$ cat src/rtl/ram_bist_ctrl.sv
// ram_bist_ctrl: power-on self-test initiator for the DataRAM port.
// Writes pattern(a) = a*STEP + SEED over 0..LAST_ADDR, reads it back and
// reports pass/fail, a saturating mismatch count and the first failing address.
module ram_bist_ctrl #(
  parameter int unsigned N         = 5,
  parameter int unsigned M         = 32,
  parameter int unsigned LAST_ADDR = 2**N - 1,
  parameter int unsigned STEP      = 4,
  parameter int unsigned SEED      = 0
) (
  input  logic         Clk,
  input  logic         Reset,
  input  logic         Start,
  output logic [N-1:0] Addr,
  output logic [M-1:0] DataIn,
  output logic         MemWR,
  input  logic [M-1:0] DataOut,
  output logic         Busy,
  output logic         Done,
  output logic         Pass,
  output logic [N:0]   ErrCount,
  output logic [N-1:0] FailAddr
);

  localparam int unsigned ERR_W = N + 1;
  localparam logic [N-1:0] LAST = N'(LAST_ADDR);

  typedef enum logic [1:0] {
    IDLE  = 2'd0,
    WRITE = 2'd1,
    READ  = 2'd2,
    DONE  = 2'd3
  } stateT;

  stateT state, stateNext;

  logic [N-1:0]     cnt, cntNext;
  logic [M-1:0]     dataInNext;
  logic [ERR_W-1:0] errNext;
  logic [N-1:0]     failNext;
  logic             firstFail, firstNext;
  logic             memWrNext, busyNext, doneNext, passNext;
  logic             atLast, mismatch;

  // Test pattern in M-bit arithmetic with the address zero-extended.
  function automatic logic [M-1:0] pattern(input logic [N-1:0] a);
    return M'(a) * M'(STEP) + M'(SEED);
  endfunction

  assign Addr     = cnt;
  assign atLast   = (cnt == LAST);
  assign mismatch = (DataOut != pattern(cnt));

  // State register.
  always_ff @(posedge Clk or posedge Reset) begin
    if (Reset) state <= IDLE;
    else       state <= stateNext;
  end

  // Next-state logic; Start only matters in IDLE and DONE.
  always_comb begin
    stateNext = state;
    case (state)
      IDLE:    if (Start)  stateNext = WRITE;
      WRITE:   if (atLast) stateNext = READ;
      READ:    if (atLast) stateNext = DONE;
      DONE:    if (Start)  stateNext = WRITE;
      default: stateNext = IDLE;
    endcase
  end

  // Next values for the counter, result registers and the RAM-facing outputs.
  always_comb begin
    cntNext    = cnt;
    dataInNext = DataIn;
    errNext    = ErrCount;
    failNext   = FailAddr;
    firstNext  = firstFail;
    case (state)
      IDLE, DONE: begin
        if (Start) begin
          cntNext   = '0;
          errNext   = '0;
          failNext  = '0;
          firstNext = 1'b0;
        end
      end
      WRITE: cntNext = atLast ? '0 : cnt + N'(1);
      READ: begin
        if (mismatch) begin
          if (ErrCount != '1) errNext = ErrCount + ERR_W'(1);
          if (!firstFail) begin
            failNext  = cnt;
            firstNext = 1'b1;
          end
        end
        cntNext = atLast ? cnt : cnt + N'(1);
      end
      default: ;
    endcase
    if (stateNext == WRITE) dataInNext = pattern(cntNext);
    memWrNext = (stateNext == WRITE);
    busyNext  = (stateNext == WRITE) || (stateNext == READ);
    doneNext  = (stateNext == DONE);
    passNext  = doneNext && (errNext == '0);
  end

  // Output and datapath registers; MemWR is a flop so it cannot glitch.
  always_ff @(posedge Clk or posedge Reset) begin
    if (Reset) begin
      cnt       <= '0;
      DataIn    <= '0;
      MemWR     <= 1'b0;
      Busy      <= 1'b0;
      Done      <= 1'b0;
      Pass      <= 1'b0;
      ErrCount  <= '0;
      FailAddr  <= '0;
      firstFail <= 1'b0;
    end else begin
      cnt       <= cntNext;
      DataIn    <= dataInNext;
      MemWR     <= memWrNext;
      Busy      <= busyNext;
      Done      <= doneNext;
      Pass      <= passNext;
      ErrCount  <= errNext;
      FailAddr  <= failNext;
      firstFail <= firstNext;
    end
  end

endmodule
$ cat config.mk
export PLATFORM = ihp-sg13g2
export DESIGN_NAME = ram_bist_ctrl
export DESIGN_NICKNAME = d
export VERILOG_FILES = /design/src/rtl/ram_bist_ctrl.sv
export SDC_FILE = /design/constraint.sdc
export NUM_CORES = 1
export LEC_CHECK = 0
export BUFFER_PORTS_ARGS = -buffer_cell sg13g2_buf_4
export CAP_MARGIN = 20
export CORE_MARGIN = 22
export CORE_UTILIZATION = 44
export DETAILED_ROUTE_END_ITERATION = 7
export PLACE_DENSITY = 0.78
export SYNTH_ARGS = -nofsm -noshare
export SYNTH_HDL_FRONTEND = slang
export SYNTH_SLANG_ARGS = --single-unit
$ cat constraint.sdc
create_clock -name Clk -period 1.44 [get_ports Clk]
set_clock_uncertainty 0.15 [all_clocks]
set_input_delay 0.072 -clock Clk [delete_from_list [all_inputs] [get_ports Clk]]
set_output_delay 0.072 -clock Clk [all_outputs]
set_load 0.01 [all_outputs]
==> results summary, run 1 <==
The flow ran to the end, and the final reports show no timing, DRC or antenna violations. The count of final hold-check violations came out at 0. The post-route fraction of the period consumed by the critical path came out at 97.4%. In the layout the commonest cells are sg13g2_buf_4, sg13g2_dfrbpq_1, sg13g2_tielo, sg13g2_buf_1, sg13g2_and2_1. The number of pins exceeding their max-slew limit in the final report is 0.

The cell area after synthesis came out at 3010 um^2. The delay of the slowest cell on the worst path came out at 0.20 ns. The flow inserted 0 tap cells.

The critical path contains buffers and inverters numbering 2 combined. The number of optimization iterations in the first detailed-route pass came out at 4. The number of buffers inserted by port buffering came out at 59. The dominant synthesized flop cell is sg13g2_dfrbpq_1.

The total number of H-tree levels is 2. The kind of start point of the critical path is a register. The initial standard-cell utilization of the core came out at 46.0%.

The number of different library cells in the post-synthesis netlist came out at 30. The library cell used most frequently in the layout, excluding fill and tap cells, is sg13g2_buf_4. The final total negative setup slack is 0 ns. The worst IR drop on VDD came out at 17.8 mV.

In this run the horizontal extent of the chip is 127 um. The boundary pin count came out at 87. The share of post-route cells with drive strength above 1 came out at 29.2%.

The end-of-flow core utilization came out at 63.3%. The endpoint required time on the critical path came out at 1.37 ns. The detailed-route DRC error count is 0. The number of nets with antenna violations after routing is 0. The largest family of logic cells by synthesized area is simple AND/OR/NAND/NOR gates. The top achievable clock speed came out at 0.713 GHz.

The register area share after synthesis is 45.5%. The leftover overflow at the end of global routing came out at 0. TritonCTS built the clock tree. Entering global routing, the biggest net connects 9 pins. The critical path goes through xnor2_1 -> nand4_1 -> buf_4 -> nor3_2 -> buf_2 -> o21ai_1 -> a221oi_1 -> and3_1. The maximum buffer depth of the clock tree came out at 2. The layout overhead on the synthesized area came out at 37.7%. The post-placement cell area is 4040 um^2. After routing the design area is 4150 um^2.

The synthesized-area fraction occupied by ao, oa, aoi and oai cells came out at 9.81%. Clock tree synthesis inserted a total of 5 buffers. After detailed routing, the total wire length is 7020 um. The internal power of the cells is 1.98 mW. Clock-pin slew was measured on the worst setup and hold paths at 0.05 ns. The die covers 16100 um^2.

The part of the power in the clock network came out at 10.6%. For this block, the initial DRC count from the detailed router was 68. Sequential cells account for 53.7% of the total power. The final setup violation count is 0. The worst endpoint data arrival time came out at 1.33 ns. The estimated wirelength of the detail-placed design came out at 6080 um.

Summing the areas of all xor and xnor instances in the mapped netlist gives 2.89% of the synthesized area. The number of cells produced by synthesis came out at 192. The analysis attributes to net switching a power of 0.688 mW. The largest delay contributor family on the critical path is simple AND/OR/NAND/NOR gates.

The slew at the pin closest to its max-slew limit is 0.222 ns. The tree is rooted in a sg13g2_buf_4. The first global-routing pass estimated 10500 um of wire. The mean post-synth cell area is 15.7 um^2. The largest individual stage delay along the critical path comes from the cell sg13g2_dfrbpq_2. The leakage power summed over all cells is 174 nW.

Across all register-to-register paths, the minimum setup slack is 0.04 ns. Combinational logic burns 35.7% of the power. The total area inside the core boundary comes to 6550 um^2. STA classifies the critical path endpoint as a register.

Counting I/O delays and the setup requirement, the final critical path takes 1.40 ns. The final antenna diode count came out at 0. The overall power came out at 2.67 mW. The critical path is of the reg -> reg type. The via-per-instance ratio is 5.27. The average detailed-routed wire length per instance came out at 25.0 um.

The synthesis warning total is 1. The number of max-fanout violations in the final report came to 0. The vias after detailed routing is 1480. The slack of the critical path came out at 0.0370 ns. The number of max-cap violations came out at 0.

The post-layout net count is 318. For this run, the total global-route usage over all layers was measured as 6.02%. The final estimated routing congestion in global placement came out at 0.530. The worst relative slew slack is 91.2%. The clock latency on the worst-skew pair is 0.19 ns. The number of clock sinks is 28. The fraction of power spent switching nets came out at 25.8%. The portion of synthesized area spent on multiplexers is 6.62%. The setup slack after placement is -0.0246 ns.

The number of standard-cell rows in the floorplan is 21. The initial antenna violation count is 0. The height of the chip came out at 127 um. The critical-path maximum fanout is 5. The synthesized netlist devotes 25.9% of its cell area to simple gates.

The min-delay analysis places its worst path in the category in -> async. The number of global-route vias before repair is 1542. The power density relative to cell area came out at 643 nW/um^2. Setup repair after global routing could not meet its margin everywhere.

The synthesis-stage register bit count came out at 28.
## registers in the layout (all words and copies together), names as in the netlist
signal	count
state	2
Done	1
ErrCount	6
FailAddr	5
Busy	1
MemWR	1
firstFail	1
DataIn	5
Pass	1
Addr	5
## metal layers
metal,up-vias,wire [um],GRT usage (%)
Metal4,0,30,0
Metal1,807,-,-
Metal2,668,4170,16.0
Metal3,5,2820,8.96
Metal5,-,0,0
## cell type report
type                       count  area, um^2
fill                         359        2400
sequential                    28        1370
multi-input combinational    124        1360
timing repair buffer          89        1100
tie                           27         196
clock buffer                   5        72.6
inverter                       8        43.5
## power groups by stage
stage               Combinational (mW)  Sequential (mW)  Clock (mW)
floorplan                        0.461             1.50           0
global placement                 0.940             1.44           0
detailed placement               0.943             1.45           0
CTS                              0.959             1.43       0.290
global route                      1.04             1.45       0.310
finish                           0.953             1.43       0.284
## cell usage after synthesis, types with 6 or more instances
library cell     instances  area share [%]
sg13g2_nor2_1            9             2.2
sg13g2_xnor2_1           6             2.9
sg13g2_nand2_1          13             3.1
sg13g2_buf_1            29             7.0
sg13g2_dfrbpq_1         28              46
sg13g2_a21oi_1          11             3.3
sg13g2_and2_1           14             4.2
sg13g2_o21ai_1          13             3.9
sg13g2_nand2b_1          7             2.1
sg13g2_nor4_2            6             4.3
sg13g2_inv_1             8             1.4
sg13g2_mux2_1           11             6.6
## path summary, 6_finish.rpt
kind	cells after the start	from	end
worst max-delay path	8	Addr[2]	Pass
min in group Clk	6	DataOut[1]	firstFail
worst max register to register	8	Addr[2]	Pass
worst min-delay path	2	Reset	Addr[2]
max in group asynchronous	3	Reset	FailAddr[3]
worst min register to register	1	firstFail	firstFail
## metrics by stage
| stage | hold slack, ns | instances |
|---|---|---|
| 6_report | 0.0172 | 281 |
| 5_1_grt | 0.0273 | 281 |
| 4_1_cts | 0.0163 | 279 |
| 3_5_place_dp | 0.0992 | 273 |
| 3_3_place_gp | 0.100 | 273 |
| 2_1_floorplan | -0.00910 | 218 |
## cells by family (layout without fill, tap and decap cells)
group	count (synthesis)	in the layout
xor gates and xnor gates	6	6
DFF	28	28
buffers and inverters	39	102
AOI/OAI and AO/OA	30	30
and+or+nand+nor	77	77
other	1	27
muxes	11	11
## timing repair
action                                  in CTS  in global routing
hold buffers                                 1                  0
resized for setup                            2                  2
hold endpoints to repair                     3                  0
gates cloned                                 0                  0
endpoints found under the setup margin       1                  8
pin swaps                                    0                  5
setup buffers                                0                  2
(Power assumes the default switching activity.)
==> inputs of run 2 (changes only) <==
--- a/config.mk
+++ b/config.mk
@@ -10,5 +10,7 @@
 export CORE_MARGIN = 22
-export CORE_UTILIZATION = 44
+export CORE_UTILIZATION = 45
+export CTS_BUF_LIST = sg13g2_buf_8
 export DETAILED_ROUTE_END_ITERATION = 7
-export PLACE_DENSITY = 0.78
+export PLACE_DENSITY = 0.8
+export RECOVER_POWER = 100
 export SYNTH_ARGS = -nofsm -noshare
==> constraint.sdc (replaced) <==
create_clock -name Clk -period 1.44 [get_ports Clk]
set_clock_uncertainty 0.15 [all_clocks]
set_input_delay 0 -clock Clk [delete_from_list [all_inputs] [get_ports Clk]]
set_output_delay 0 -clock Clk [all_outputs]
set_load 0.01 [all_outputs]
==> results summary, run 2 (synthesis results as in run 1) <==
The total global routing track utilization is 6.59%. The tool flagged a number of max-cap violations equal to 0. The layout overhead on the synthesized area is 38.4%. Dividing the final minimum period by the clock period gives 97.8%.

The wire length of the first global-routing pass is 11400 um. The sequential standard cell area is 1380 um^2. The worst endpoint data arrival time came out at 1.28 ns.

The internal power of the cells came out at 2.09 mW. STA classifies the critical path endpoint as a register. The leakage power summed over all cells is 171 nW.

Once layout is complete, the utilization of the core stands at 64.4%. The clock buffer count from CTS is 5. The path category of the worst min-delay check is in -> reg. Setup repair after global routing could not meet its margin everywhere. The maximum buffer depth of the clock tree is 2.

The clock latency on the worst-skew pair is 0.14 ns. The fraction of power spent switching nets came out at 26.0%. The region available for standard cell placement spans 6480 um^2. The master cell of the clock root buffer is sg13g2_buf_8. In this run the number of H-tree levels came out at 2.

The detailed-route DRC error count is 0. The internal reg-to-reg setup slack is 0.03 ns. The overall power came out at 2.83 mW.

The die covers 15800 um^2. Input and output buffers added on the ports amount to 59. After clock tree synthesis, the clock-pin slew on the worst setup and hold paths is 0.03 ns.

Registers are responsible for 51.0% of the overall power. The number of optimization iterations in the first detailed-route pass came out at 4. TritonCTS built the clock tree. The count of final hold-check violations came to 0. The register with the most flip-flops in the layout has 6 of them.

At the pin with the least slew margin, the transition time is 0.242 ns. The post-layout net count came out at 321. Leaving out fill and tap cells, the most frequent cells in the layout are sg13g2_buf_4, sg13g2_buf_1, sg13g2_tielo, sg13g2_dfrbpq_1, sg13g2_and2_1.

The number of clock sinks came out at 28. The Metal3 layer wire length in the routed design came out at 2790 um. The height of the chip is 126 um. Subtracting the final worst setup slack from the clock period gives 1.41 ns. The starting DRC count in detailed routing is 111. By startpoint and endpoint, the worst setup path is classified as reg -> reg. After detailed routing, the Metal4 layer carries 107 um of wire. The number of nets with antenna violations after routing is 0. The number of max-fanout violations in the final report came to 0. The share of power burned in combinational logic came out at 33.9%. The beginning of the critical path is Addr[3]. The average detailed-routed wire length per instance is 26.3 um. The net switching power of the design came out at 0.738 mW. In the global route stage, Metal3 resource usage came out at 9.16%. The number of standard-cell rows in the floorplan is 21. The power density relative to cell area is 679 nW/um^2. The multi-input combinational cell area is 1370 um^2.

Global routing consumed, on the Metal4 layer, 0% of the routing resources. The Metal2 layer wirelength in the final routing is 4560 um. The maximum number of pins on one net before global-route repair is 9. The total number of tap cells came out at 0. The total wire length came out at 7460 um. The floorplan die width is 126 um. The source of the worst hold timing path is DataOut[1]. The final antenna diode count is 0.

The final estimated routing congestion in global placement came out at 0.549. The worst setup path is launched from a register. The fraction of Metal2 tracks used by global routing is 18.4%. The largest register by flop count is ErrCount. The initial standard-cell utilization of the core came out at 46.5%. The initial antenna violation count is 0. The share of post-route cells with drive strength above 1 came out at 23.6%. The worst relative slew slack came out at 90.3%. The leftover overflow at the end of global routing is 0. The fill cell instance count of the final layout came out at 331. Metal2 is the most crowded layer.

Of the total power, the clock network draws 15.2%. The endpoint required time on the critical path is 1.32 ns. Along the worst path, the maximum fanout reaches 5. The number of pins exceeding their max-slew limit in the final report came out at 0.

The detailed router placed 1569 vias in this run. The worst IR drop on VDD came out at 12.3 mV. The number of global-route vias before repair came out at 1661.

The top achievable clock speed is 0.710 GHz. The run finished with clean final reports. The estimated wirelength of the detail-placed design is 6230 um. The library cell used most frequently in the layout, excluding fill and tap cells, is sg13g2_buf_4.

Setup violations remaining at the end of the flow were counted as 0. The worst register-to-register path begins at Addr[3]. The via-per-instance ratio came out at 5.52. The boundary pin count came out at 87.
run 2: power by group through the flow:
stage                     sequential, mW  clock (mW)  combinational [mW]
final                               1.44       0.430               0.959
after global routing                1.46       0.468                1.03
after CTS                           1.44       0.439               0.976
after detailed placement            1.45           0               0.948
after global placement              1.44           0               0.940
after floorplan                     1.50           0               0.461
run 2: routing by layer:
layer,vias up,part of all wire [%]
Metal1,816,-
Metal3,28,37
Metal4,0,1.4
Metal2,725,61
Metal5,-,0
run 2: area by class of cell:
| class | count | area share (%) |
|---|---|---|
| Multi-Input combinational cell | 124 | 32.9 |
| Tie cell | 27 | 4.70 |
| Clock buffer | 5 | 2.83 |
| Timing Repair Buffer | 92 | 25.5 |
| Inverter | 8 | 1.04 |
| Sequential cell | 28 | 33.0 |
run 2: repair_timing:
action	CTS	global route
endpoints found under the setup margin	1	7
setup buffers	3	5
endpoints found under the hold margin	1	0
hold buffers	1	0
pin swaps	2	7
resized for setup	4	4
run 2: final timing paths:
kind | cells after the start | end
min in group asynchronous | 2 | Addr[0]
worst min register to register | 1 | FailAddr[1]
worst max register to register | 9 | FailAddr[4]
worst max-delay path | 9 | FailAddr[4]
worst min-delay path | 6 | ErrCount[5]
max in group asynchronous | 3 | DataIn[5]
run 2: stage by stage:
stage | std cells | worst slack [ns] | instance area, um^2 | TNS, ns | hold WS (ns)
after global placement | 270 | 0.00573 | 4010 | 0 | 0.0780
after detailed placement | 270 | -0.0185 | 4010 | -0.0185 | 0.0782
after global routing | 284 | -0.0416 | 4170 | -0.198 | 0.159
after CTS | 279 | 0.000431 | 4180 | 0 | 0.0489
after floorplan | 218 | 0.00768 | 3200 | 0 | -0.0811
final | 284 | 0.0319 | 4170 | 0 | 0.128
run 2: critical path: stages (launching register included):
cell	delay [ns]
sg13g2_dfrbpq_1	0.19
sg13g2_xnor2_1	0.10
sg13g2_nand4_1	0.11
sg13g2_buf_2	0.11
sg13g2_nor3_2	0.08
sg13g2_buf_1	0.10
sg13g2_nor2_2	0.04
sg13g2_o21ai_1	0.10
sg13g2_buf_2	0.14
sg13g2_mux2_1	0.17
==> inputs of run 3 (changes only) <==
- GPL_TIMING_DRIVEN: not set -> 0
- SKIP_LAST_GASP: not set -> 1
==> results summary, run 3 (synthesis results as in run 1) <==
The slew at the pin closest to its max-slew limit came out at 0.254 ns. The die area came out at 15800 um^2. The vias after detailed routing came out at 1665.

Dividing total power by cell area gives a power density of 653 nW/um^2. The number of global-route vias before repair is 1620. In this run, flip-flops and latches consume 51.2% of the power.

STA classifies the critical path endpoint as a register. The delay of the slowest cell on the worst path is 0.20 ns. The master cell of the clock root buffer is sg13g2_buf_8.

IR analysis of the VDD net gives a maximum drop of 10.1 mV. The total wire length is 7590 um. The clock buffer count from CTS is 5. The critical setup path kind is reg -> reg. For this run, the detailed router's first-pass iteration total came to 6. The run finished, with violations left. The flip-flop count of the largest register after layout came out at 6.

The layout overhead on the synthesized area is 45.6%. The worst endpoint data arrival time came out at 1.37 ns. The part of the power in the clock network is 15.2%. The later pin in the worst-skew pair is clocked with a latency of 0.15 ns. Clock tree synthesis found a total of 28 sinks. The maximum number of pins on one net before global-route repair is 9. The clock tree from TritonCTS is done. The net switching power of the design came out at 0.734 mW. The endpoint required time on the critical path came out at 1.32 ns. The worst hold slack is 0.0135 ns. The most critical setup path has its startpoint at Addr[4]. The leftover overflow at the end of global routing is 0.

The count of final hold-check violations is 0. The final instance area is 4390 um^2. The signal on the critical path passes through xnor2_1 -> nand4_1 -> buf_4 -> nor3_2 -> buf_2 -> o21ai_1 -> a221oi_1 -> and3_1.

The library cells used most frequently in the layout, excluding fill and tap cells, are sg13g2_buf_1, sg13g2_buf_4, sg13g2_tielo, sg13g2_dfrbpq_1, sg13g2_and2_1. The first routing iteration left 109 violations. After routing, the total negative slack on setup checks comes to -0.221 ns.

The slowest stage of the critical path belongs to the cell sg13g2_dfrbpq_2. The height of the chip is 126 um. The final critical-path required period came out at 1.49 ns.

The initial antenna violation count came out at 0. The post-route fraction of the period consumed by the critical path is 104%. Combinational logic is responsible for 33.6% of the overall power. The largest register by flop count is ErrCount. The critical-path maximum fanout came out at 3. The worst relative slew slack is 89.9%. The fill cell instance count of the final layout is 323.

The kind of start point of the critical path is a register. The number of max-cap violations is 0. The multi-input combinational cell area is 1370 um^2.

The post-layout net count came out at 349. After detailed routing, the number of vias per cell comes to 5.34. The detailed-route DRC error count is 0. Global routing consumed, over all layers together, 6.46% of the routing resources.

The clock-pin slew reported for the worst setup and hold paths after clock tree synthesis is 0.03 ns. The number of buffers inserted by port buffering is 59. Summed over all cells, the static leakage comes to 161 nW. The path class of the tightest hold or removal check is in -> reg. The fraction of power spent switching nets came out at 25.6%. The final antenna diode count came out at 0. The most common library cell in the layout ignoring fill and taps is sg13g2_buf_1. The wire-length estimate of the detail-placed layout is 6120 um. The number of pins exceeding their max-slew limit in the final report is 0. The floorplan die width came out at 126 um. The number of standard-cell rows in the floorplan came out at 21. The boundary pin count is 87. The internal portion of the total power is 2.13 mW. Setup repair after global routing could not meet its margin everywhere. In the final layout, the share of cells above drive strength 1 is 23.7%.

The worst register-to-register path begins at Addr[4]. The clock passes through at most 2 buffers. The first global-routing pass estimated 11000 um of wire. Once detail routing completed, the nets flagged for antenna violations numbered 0. Setup violations remaining at the end of the flow were counted as 6. The total number of tap cells came out at 0. The region available for standard cell placement spans 6480 um^2. In this run the most critical hold path is launched from Start.

The total number of H-tree levels is 2. The final estimated routing congestion in global placement is 0.551. The initial standard-cell utilization of the core is 46.5%.

After detailed placement, the total cell area comes to 4120 um^2. After detailed routing, the average wire length per cell comes to 24.3 um. The slack of the critical path came out at -0.0523 ns. The top achievable clock speed came out at 0.670 GHz. The sequential standard cell area came out at 1380 um^2. The count of hold buffers inserted by post-cts repair came out at 0. The final reports fail on setup timing. The number of max-fanout violations in the final report was 0.
==> run 3: changes by cell type in the layout (fill, tap and decap cells not counted), sizes merged <==
cell / change
dlygate4sd3: -1
dlygate4sd2: -4
buf: +33
==> run 3: layout make-up <==
cell class | instances | area share [%]
Timing Repair Buffer | 90 | 24.1
Inverter | 8 | 1.03
Multi-Input combinational cell | 124 | 31.2
Sequential cell | 28 | 31.5
Buffer | 30 | 5.04
Clock buffer | 5 | 2.69
Tie cell | 27 | 4.46
==> run 3: per-layer routing <==
layer / GRT usage (%) / vias to the layer above / routed length (um)
Metal1: - / 869 / -
Metal2: 17.6 / 756 / 4360
Metal3: 9.30 / 40 / 3030
Metal4: 0.0599 / 0 / 198
Metal5: 0 / - / 0
==> run 3: timing repair <==
item / CTS / global route
cloned: 0 / 0
pin swaps: 7 / 11
endpoints found under the hold margin: 0 / 0
gates resized for setup: 13 / 6
setup buffers: 15 / 10
endpoints found under the setup margin: 16 / 14
==> run 3: power by group through the flow <==
| stage | registers (mW) | clock network (mW) | logic, mW |
|---|---|---|---|
| global route | 1.49 | 0.473 | 1.04 |
| floorplan | 1.50 | 0 | 0.461 |
| global placement | 1.50 | 0 | 0.831 |
| finish | 1.47 | 0.435 | 0.962 |
| CTS | 1.48 | 0.448 | 0.993 |
| detailed placement | 1.47 | 0 | 0.897 |
==> run 3: worst paths after layout <==
kind	to	slack [ns]	depth (start not counted)
worst max register to register	Pass	-0.05	8
max in group asynchronous	DataIn[5]	0.55	4
worst min-delay path	ErrCount[0]	0.01	4
worst min register to register	DataIn[3]	0.16	1
min in group asynchronous	ErrCount[2]	0.27	3
worst max-delay path	Pass	-0.05	8
==> run 3: metrics by stage <==
step / power, mW / cells / util [%] / setup slack (ns)
4_1_cts: 2.92 / 306 / 68.1 / -0.0618
6_report: 2.87 / 312 / 67.8 / -0.0523
3_3_place_gp: 2.33 / 277 / 62.7 / -0.232
3_5_place_dp: 2.37 / 286 / 63.7 / -0.353
5_1_grt: 3.00 / 312 / 67.8 / -0.112
2_1_floorplan: 1.96 / 218 / - / 0.00768
==> run 3: worst max-delay path: cells and delay by family (launching register included) <==
| family | cells | cell delay [ns] |
|---|---|---|
| DFF | 1 | 0.20 |
| buffers and inverters | 2 | 0.26 |
| xor gates and xnor gates | 1 | 0.10 |
| and+or+nand+nor | 3 | 0.44 |
| AOI/OAI and AO/OA | 2 | 0.23 |
